## config.mk

```make
export PLATFORM = asap7
export DESIGN_NAME = rgb_layer_mixer
export DESIGN_NICKNAME = d
export VERILOG_FILES = /design/src/rtl/rgb_mixer_pkg.sv /design/src/rtl/rgb_palette.sv /design/src/rtl/rgb_layer_mixer.sv
export SDC_FILE = /design/constraint.sdc
export NUM_CORES = 1
export LEC_CHECK = 0
export ABC_AREA = 1
export BUFFER_PORTS_ARGS = -buffer_cell BUFx3_ASAP7_75t_R
export CORE_MARGIN = 1.5
export CORE_UTILIZATION = 55
export CORNER = BC
export CTS_CLUSTER_DIAMETER = 5
export DETAILED_ROUTE_END_ITERATION = 16
export GPL_TIMING_DRIVEN = 0
export HOLD_SLACK_MARGIN = 8.0
export PLACE_DENSITY = 0.75
export SETUP_SLACK_MARGIN = 20.0
export SYNTH_ARGS = -nofsm -noshare
export SYNTH_HDL_FRONTEND = slang
export SYNTH_SLANG_ARGS = --single-unit
```

## constraint.sdc

```tcl
# times in ps, capacitances in fF
create_clock -name clk -period 200 [get_ports clk]
set_input_delay 20 -clock clk [delete_from_list [all_inputs] [get_ports clk]]
set_output_delay 20 -clock clk [all_outputs]
set_load 1 [all_outputs]
```

## src/rtl/rgb_mixer_pkg.sv

```systemverilog
// Shared widths, colour-level mapping and the reset palette image for the layer mixer.
package rgb_mixer_pkg;

  localparam int unsigned RGB_W = 8;
  localparam int unsigned R_W   = 3;
  localparam int unsigned G_W   = 3;
  localparam int unsigned B_W   = 2;

  // Entries 1..NUM_DEFAULT form a 3x3x3 colour cube; everything above resets to white.
  localparam int unsigned NUM_DEFAULT = 27;
  localparam int unsigned NUM_LEVELS  = 3;

  localparam logic [R_W-1:0] RG_LEVEL_0 = 3'd0;
  localparam logic [R_W-1:0] RG_LEVEL_1 = 3'd3;
  localparam logic [R_W-1:0] RG_LEVEL_2 = 3'd7;
  localparam logic [B_W-1:0] B_LEVEL_0  = 2'd0;
  localparam logic [B_W-1:0] B_LEVEL_1  = 2'd1;
  localparam logic [B_W-1:0] B_LEVEL_2  = 2'd3;

  localparam logic [RGB_W-1:0] RGB_BLACK = 8'h00;
  localparam logic [RGB_W-1:0] RGB_WHITE = 8'hFF;

  typedef logic [RGB_W-1:0] rgb_t;

  function automatic logic [R_W-1:0] rg_level(input int unsigned lvl);
    case (lvl)
      0:       return RG_LEVEL_0;
      1:       return RG_LEVEL_1;
      default: return RG_LEVEL_2;
    endcase
  endfunction

  function automatic logic [B_W-1:0] b_level(input int unsigned lvl);
    case (lvl)
      0:       return B_LEVEL_0;
      1:       return B_LEVEL_1;
      default: return B_LEVEL_2;
    endcase
  endfunction

  function automatic rgb_t default_palette(input int unsigned idx);
    int unsigned d;
    if (idx == 0) begin
      return RGB_BLACK;
    end
    if (idx > NUM_DEFAULT) begin
      return RGB_WHITE;
    end
    d = idx - 1;
    return {rg_level(d % NUM_LEVELS),
            rg_level((d / NUM_LEVELS) % NUM_LEVELS),
            b_level(d / (NUM_LEVELS * NUM_LEVELS))};
  endfunction

endpackage

```

## src/rtl/rgb_palette.sv

```systemverilog
// Run-time writable colour palette with reset image, write-protected black entry 0 and a
// registered read port that can be forced to black.
module rgb_palette
  import rgb_mixer_pkg::*;
#(
  parameter int unsigned CODE_W = 5
) (
  input  logic              clk,
  input  logic              rst,
  input  logic              we_i,
  input  logic [CODE_W-1:0] waddr_i,
  input  rgb_t              wdata_i,
  input  logic [CODE_W-1:0] raddr_i,
  input  logic              rmask_i,
  output rgb_t              rdata_o
);

  localparam int unsigned Depth = 2 ** CODE_W;

  rgb_t mem_q [Depth];
  rgb_t rdata_q;

  // Read and write share the edge, so a lookup coinciding with a write sees the old entry.
  always_ff @(posedge clk) begin
    if (rst) begin
      for (int unsigned i = 0; i < Depth; i++) begin
        mem_q[i] <= default_palette(i);
      end
      rdata_q <= RGB_BLACK;
    end else begin
      if (we_i && (waddr_i != '0)) begin
        mem_q[waddr_i] <= wdata_i;
      end
      rdata_q <= rmask_i ? RGB_BLACK : mem_q[raddr_i];
    end
  end

  assign rdata_o = rdata_q;

endmodule

```

## src/rtl/rgb_layer_mixer.sv

```systemverilog
// Two-stage pixel compositor: priority-merges palette-coded layers, looks the winner up in
// the palette and delays the syncs so they stay aligned with the colour outputs.
module rgb_layer_mixer
  import rgb_mixer_pkg::*;
#(
  parameter int unsigned NUM_LAYERS = 3,
  parameter int unsigned CODE_W     = 5,
  parameter logic        SYNC_IDLE  = 1'b1
) (
  input  logic                         clk,
  input  logic                         rst,
  input  logic [NUM_LAYERS*CODE_W-1:0] layer_code,
  input  logic [NUM_LAYERS-1:0]        layer_en,
  input  logic                         blank_in,
  input  logic                         hsync_in,
  input  logic                         vsync_in,
  input  logic                         pal_we,
  input  logic [CODE_W-1:0]            pal_addr,
  input  logic [RGB_W-1:0]             pal_data,
  output logic [R_W-1:0]               rouge,
  output logic [G_W-1:0]               vert,
  output logic [B_W-1:0]               bleu,
  output logic                         hsync_out,
  output logic                         vsync_out
);

  logic [CODE_W-1:0] win_code;

  logic [CODE_W-1:0] code_q;
  logic              blank_q;
  logic              hsync_q;
  logic              vsync_q;
  logic              hsync_out_q;
  logic              vsync_out_q;
  rgb_t              pix;

  // Scanning from the lowest-priority layer upwards lets the lowest index overwrite last.
  always_comb begin
    win_code = '0;
    for (int k = NUM_LAYERS - 1; k >= 0; k--) begin
      if (layer_en[k] && (layer_code[k*CODE_W +: CODE_W] != '0)) begin
        win_code = layer_code[k*CODE_W +: CODE_W];
      end
    end
  end

  always_ff @(posedge clk) begin
    if (rst) begin
      code_q      <= '0;
      blank_q     <= 1'b1;
      hsync_q     <= SYNC_IDLE;
      vsync_q     <= SYNC_IDLE;
      hsync_out_q <= SYNC_IDLE;
      vsync_out_q <= SYNC_IDLE;
    end else begin
      code_q      <= win_code;
      blank_q     <= blank_in;
      hsync_q     <= hsync_in;
      vsync_q     <= vsync_in;
      hsync_out_q <= hsync_q;
      vsync_out_q <= vsync_q;
    end
  end

  rgb_palette #(
    .CODE_W (CODE_W)
  ) u_palette (
    .clk     (clk),
    .rst     (rst),
    .we_i    (pal_we),
    .waddr_i (pal_addr),
    .wdata_i (pal_data),
    .raddr_i (code_q),
    .rmask_i (blank_q),
    .rdata_o (pix)
  );

  assign {rouge, vert, bleu} = pix;
  assign hsync_out           = hsync_out_q;
  assign vsync_out           = vsync_out_q;

endmodule

```

== Word level (Yosys, flattened, before mapping) ==
Memory sizes are Yosys's and may differ from the RTL's. A register that Yosys moved wholly into a read port is not among the register bits.
Cells that the tools add are included.
Word-level totals
  word-level logic and storage cells: 28
  register bits after elaboration: 10
  RAM bits: 256
  memories: 1
  output and inout port bits: 10
Operators by class
  muxes and demuxes: 11
  reductions and logical operators: 10
Memories
  u_palette.mem_q: words 32, bits a word 8, rd ports 1, clocked after Yosys merged registers in 1, write ports 32, line rgb_palette.sv:20  | rgb_t mem_q [Depth];
Operator list (count)
  2-to-1 mux 5 bit: 4
  nonzero test 5 bit: 4
  2-to-1 mux 8 bit: 1
  OR reduction 8 bit: 1
  2-to-1 mux 1 bit: 6
  logical AND 1 bit: 4
  OR reduction 2 bit: 1

== Depth between registers and ports, before layout ==
Gate-level depths: netlist (run 1).
  depth after elaboration: 7
  gate-level depth with buffers: 10
  gate-level depth less buffers: 7

== By module ==
Synthesis (run 1) repeated with hierarchy kept, for this count alone.
Unflattened totals
  cells, all modules: 1306
  area, all modules: 186.784 µm²
Modules (own cells, without submodules)
  rgb_palette: cells each 1242, area an instance 178.911 µm², instances 1, seq. area each 74.650 µm²
  rgb_layer_mixer: cells each 64, area an instance 7.873 µm², instances 1, seq. area each 2.916 µm²

== Worst setup path before layout (run 1) ==
No wires, ideal clock.
  kind: flip-flop to flip-flop
  start: register code_q[1]
  end: register u_palette.rdata_q[3], in the netlist u_palette.rdata_o[3], read port of u_palette.mem_q
  clock period less this slack: 175.8 ps
  cell stages (with the launch flop): 10
  data arrival time: 160.4 ps
  setup slack: 24.2 ps
  cells stage by stage: DFFHQNx1 BUFx2 INVx2 BUFx6f BUFx2 AOI211x1 NOR2x1 OAI21x1 NOR2x1 NOR2x1
RTL lines
  from (decl): line rgb_layer_mixer.sv:29  | logic [CODE_W-1:0] code_q;
  from (signal assigned): line rgb_layer_mixer.sv:56  | code_q <= win_code;
  to (decl): line rgb_palette.sv:21  | rgb_t rdata_q;

==> run metrics, run 1 <==
status complete, no violations; RSZ-0062 raised after global routing yes; CTS tree built; core area 340 um^2; synthesized area 190 um^2; clock sink count 266; Hold Path Class primary input to flop; final worst slack 5.39 ps; pin count of the biggest net entering global routing 13; chip width 21.6 um; Top delay family on crit path buffers and inverters; total CTS buffers 39; global-route wire length before repair 7.03 mm; Rows 68; WP data required 260 ps; DR pass1 iterations 4; Die ar. 466 um^2; Antenna Cells 0; synthesis-stage register bit count 266; Mapped Avg Cell Area 0.138 um^2; Seq/Total Area, Yosys 0.409; clock-pin slew on the worst setup and hold paths 11 ps; final wirelength 4.81 mm; cell count after placement 1,550; hold slack 11.8 ps; CP max stage delay 39 ps; Final nets 1,611; Period Utilization, post-route 0.973; Syn Inst Count 1,372; DP Wirelength 3.34 mm; IO Count 47; max-cap viol count 0; GRT overflow 0; CP Buf/Inv Count 3; Syn Nets 1,409; setup TNS 0 ps; Cell Count, Final, Fillers Out 1,737; GP Congestion 0.596; mean routed wirelength per cell 2.77 um; Synth cell types 28; CP cell instances BUFx6f > INVx4 > BUFx6f > AO21x1 > OAI21x1 > NOR2x1 > NOR2x1 > NOR2x1 > NOR2x1; Most Frequent Cell on Critical Path NOR2x1; Max Freq 5140 MHz; Setup-failing EPs final 0; Starting Density 0.558; layout cell share with drive strength beyond 1 0.324; Root Buffer BUFx4; I/O Buffers 42; drt first-iter violations 194; Vias 13,500; Yosys warning count 1; Startpoint Class flop; Max Slew Vio Count 0; Slowest cell on crit path DFFHQNx1; DR DRC count 0; CP max FO 10; Antenna Nets Post-Route 0; Clock Skews 5.00 ps; Total GRT Usage 0.124; Worst EP arrival 255 ps; Die Height 21.6 um; slew margin rel. 0.644; Area Overhead vs Synth 15.9%; Setup WS pre-CTS -16.9 ps; maximum root-to-sink buffer count 3; top cells by area, synth DFFHQNx1 41%, OAI21x1 9.8%, AOI22x1 8.3%, AND2x2 4.7%, NOR2x1 4.4%; post-DR vias/cell 7.76; Fin. Hold Viols 0; H-Tree Depth 2; vias in the first global route 11,900; Setup crit end kind flop; Period minus WS final 195 ps; Worst Max-Slew Pin Slew 114 ps; Worst-Skew Late Latency 73 ps; Synth top area share 0.409; worst IR drop on VDD 6.24 mV; CP Class flop to flop; PD cells 22,800 nW/um^2; Static Leak 140 nW; largest area contributor in the netlist DFFHQNx1; Filler cells 1,671
-- worst paths after layout --
path	start	endpoint	slack [ps]	cells past startpoint
worst max-delay path	code_q[0]$_SDFF_PP0_	u_palette.rdata_o[2]$_SDFF_PP0_	5	9
worst max register to register	code_q[0]$_SDFF_PP0_	u_palette.rdata_o[2]$_SDFF_PP0_	5	9
worst min register to register	hsync_q$_SDFF_PP1_	hsync_out$_SDFF_PP1_	30	1
worst min-delay path	layer_code[5]	code_q[0]$_SDFF_PP0_	12	8
-- final cells by class --
cell class	instances	area [um^2]	area share
repair buffers	161	12.5	0.0569
clock buffers	58	10.4	0.0473
plain buffers	83	8.92	0.0405
well taps	136	3.97	0.0180
multi-input cells	827	96.6	0.439
clock inverters	10	1.31	0.00596
flip-flops and latches	266	77.6	0.352
inverters	196	8.82	0.0401
-- worst min-delay path, stage by stage --
cell,delay [ps]
BUFx3,10
INVx1,7
AOI21x1,8
NAND2x1,8
AOI21x1,6
BUFx2,13
BUFx2,12
BUFx2,12
-- logic make-up (layout without fill, tap and decap cells) --
group           after synthesis  after routing  share of synthesized area
simple gates                315            315                      0.158
flops                       266            266                      0.409
compound gates              512            512                      0.351
buf+inv                     279            508                     0.0826
-- cells in the final DEF, fill, tap and decap left out, types with 6 or more instances in the layout --
master	count
BUFx3	63
AOI21x1	42
BUFx4f	15
BUFx12	6
NAND2x1	57
NOR2x2	10
BUFx4	6
INVx3	6
AND2x2	102
OA22x2	41
OAI22x1	49
BUFx12f	8
INVx1	186
AO22x1	48
BUFx6f	8
NOR2x1	95
BUFx2	157
OR2x2	11
AOI22x1	108
AOI211x1	24
INVx2	7
AND2x4	17
AO21x1	36
OAI21x1	160
NAND2x2	11
DFFHQNx1	266
BUFx8	35
AND3x1	9
-- layer usage --
| metal | up-vias | wire [um] | GRT usage |
|---|---|---|---|
| M7 | - | 0 | 0 |
| M6 | 0 | 0 | 0 |
| M5 | 0 | 106 | 0.0227 |
| M4 | 81 | 526 | 0.0302 |
| M3 | 823 | 2370 | 0.257 |
| M2 | 7509 | 1810 | 0.293 |
| M1 | 5062 | - | - |
-- cell usage after synthesis --
master	instances
OA22x2	41
NAND2x1	57
INVx1	188
NOR2x1	95
AO22x1	48
BUFx3	13
AO21x1	36
AOI21x1	42
AOI22x1	108
NOR2x2	10
AOI211x1	24
OAI21x1	160
DFFHQNx1	266
OA21x2	2
BUFx2	61
BUFx4f	5
AO22x2	2
BUFx12f	2
AND3x1	9
OAI22x1	49
AND2x4	17
OR2x2	11
NAND3x1	3
AND2x2	102
NAND2x2	11
BUFx6f	2
INVx3	1
INVx2	7
-- repair_timing --
| action | CTS | global route |
|---|---|---|
| setup buffers | 3 | 0 |
| hold buffers | 113 | 1 |
| pin swaps | 6 | 8 |
| resized for setup | 67 | 3 |
| endpoints found under the hold margin | 199 | 1 |
| gates cloned | 2 | 0 |
| endpoints found under the setup margin | 8 | 8 |
-- metrics by stage --
step                power [W]  area [um^2]  utilization
floorplan             0.00261          190            -
global placement      0.00273          197        0.581
detailed placement    0.00274          197        0.581
CTS                   0.00500          220        0.647
global route          0.00510          220        0.647
finish                0.00501          220        0.647
-- registers in the layout (all words and copies together) (netlist names) --
signal,count
blank_q,1
hsync_out,1
hsync_q,1
vsync_q,1
code_q,5
u_palette.mem_q,248
u_palette.rdata_o,8
vsync_out,1
-- report_power, final --
group | switching (W) | total (W) | internal (W)
Clock | 0.000849 | 0.00225 | 0.00140
Sequential | 0.0000119 | 0.00205 | 0.00204
Combinational | 0.000452 | 0.000715 | 0.000262
Total | 0.00131 | 0.00501 | 0.00370
Note: power is estimated with default switching activity, not from simulation.
==> inputs of run 2 (changes only) <==
- RECOVER_POWER: default -> 25
- clock period: 200 -> 230 ps (I/O delays scaled with it)
==> run 2 against run 1 <==
Compared with the run above:
- final area down 2.1%
- cell count down 1.3%
- non-clock buffer count down 23
==> run metrics, run 2 (synthesis results as in run 1) <==
GP Congestion 0.596; DR DRC count 0; worst reg-to-reg setup slack 22 ps; Setup crit end kind flop; Final nets 1,588; Rows 68; total CTS buffers 39; Finished Cell Area 215 um^2; DR pass1 iterations 4; Max Freq 4800 MHz; Area Overhead vs Synth 13.5%; final wirelength 4.76 mm; Period minus WS final 208 ps; vias in the first global route 11,800; Startpoint Class flop; DP Wirelength 3.34 mm; Worst Hold Launch pal_data[2]; Setup-failing EPs final 0; GR Util M3 0.253; placed instance area 197 um^2; RSZ-0062 raised after global routing no; Starting Density 0.558; Clk pwr share 0.453; Die ar. 466 um^2; Worst EP arrival 270 ps; register with the most flip-flops u_palette.mem_q; WP data required 292 ps; slew margin rel. 0.646; GR Util M2 0.291; chip width 21.6 um; Reg2Reg Depth 9; Worst Max-Slew Pin Slew 113 ps; crit path launch code_q[0]$_SDFF_PP0_; combinational group share of total power 0.136; Root Buffer BUFx4; IO Count 47; mean routed wirelength per cell 2.78 um; CP Class flop to flop; I/O Buffers 42; sw frac 0.262; layout cell share with drive strength beyond 1 0.307; status complete, no violations; H-Tree Depth 2; Hold Path Class primary input to flop; CTS tree built; PD cells 20,100 nW/um^2; drt first-iter violations 232; Antenna Cells 0; Period Utilization, post-route 0.906; Storage cell area 77.6 um^2; area of the multi-input gates 95.9 um^2; Psw 0.00113 W; total setup buffers inserted after CTS 0; commonest non-fill, non-tap cell in the layout DFFHQNx1; worst r2r src code_q[0]$_SDFF_PP0_; GR peak layer M2; Worst-Skew Late Latency 74 ps; Flop pwr share 0.411; Total GRT Usage 0.123; Clock Skews 5.05 ps; setup TNS 0 ps; GRT overflow 0; pin count of the biggest net entering global routing 13; maximum root-to-sink buffer count 3; Fin. Hold Viols 0; Static Leak 135 nW; Vias 13,400; post-DR vias/cell 7.84; FF-to-FF End u_palette.rdata_o[0]$_SDFF_PP0_; crit path capture u_palette.rdata_o[0]$_SDFF_PP0_; clock-pin slew on the worst setup and hold paths 11 ps; most frequent cells in the layout 266 x DFFHQNx1, 191 x INVx1, 161 x BUFx2; core area 340 um^2; Filler cells 1,697; clock sink count 266; Die Height 21.6 um; P_int 0.00319 W; worst IR drop on VDD 5.42 mV; global-route wire length before repair 6.94 mm; grt M4 use 0.0311; Largest register FFs 248; Max Slew Vio Count 0; Antenna Nets Post-Route 0; CP max FO 10; max-cap viol count 0
## run 2: changes by cell type in the layout (fill, tap and decap cells not counted), sizes merged
cell and delta:
BUF -23
## run 2: routing by layer
metal / wire [um] / part of all wire / up-vias
M7: 0 / 0 / -
M4: 535 / 0.11 / 88
M6: 3 / 0.00063 / 0
M2: 1790 / 0.38 / 7463
M5: 102 / 0.021 / 4
M1: - / - / 5016
M3: 2330 / 0.49 / 867
## run 2: how the worst min path moves through the flow
| stage | end | cells after the start |
|---|---|---|
| global route | u_palette.mem_q[20][2]$_SDFFCE_PN0P_ | 4 |
| finish | u_palette.mem_q[20][2]$_SDFFCE_PN0P_ | 4 |
| detailed placement | hsync_out$_SDFF_PP1_ | 1 |
| global placement | hsync_out$_SDFF_PP1_ | 1 |
| floorplan | code_q[2]$_SDFF_PP0_ | 2 |
| CTS | code_q[1]$_SDFF_PP0_ | 7 |
## run 2: cell type report
class | instances | area share
repair buffers | 138 | 0.0494
clock buffers | 58 | 0.0483
clock inverters | 10 | 0.00609
plain buffers | 83 | 0.0325
inverters | 196 | 0.0402
flip-flops and latches | 266 | 0.360
multi-input cells | 827 | 0.445
well taps | 136 | 0.0184
## run 2: what timing repair did
item                                   CTS  global route
endpoints found under the hold margin  182             0
resized for setup                        3            10
setup endpoints to repair                8             8
hold buffers                            96             0
pin swaps                                0             0
## run 2: metrics by stage
step / hold WS (ps) / utilization / total power [W] / instances / setup slack, ps
after global routing: 8.17 / 0.633 / 0.00440 / 1714 / 20.6
after detailed placement: 31.1 / 0.581 / 0.00238 / 1550 / 13.1
after global placement: 31.0 / 0.581 / 0.00238 / 1550 / 14.6
after CTS: 8.73 / 0.636 / 0.00432 / 1714 / 20.1
final: 10.0 / 0.633 / 0.00433 / 1714 / 21.6
after floorplan: 26.0 / - / 0.00227 / 1372 / 54.2
## run 2: critical path, stage by stage (launching register included)
cell	delay (ps)
DFFHQNx1	35
BUFx2	21
INVx2	21
BUFx3	28
AO21x1	21
OAI21x1	11
NOR2x1	13
NOR2x1	12
NOR2x1	15
NOR2x1	12
## run 2: power by group through the flow
stage | Clock, W | Combinational (W) | Sequential (W)
final | 0.00196 | 0.000587 | 0.00178
after global routing | 0.00202 | 0.000603 | 0.00178
after CTS | 0.00195 | 0.000582 | 0.00178
after detailed placement | 0 | 0.000545 | 0.00184
after global placement | 0 | 0.000542 | 0.00184
after floorplan | 0 | 0.000433 | 0.00183
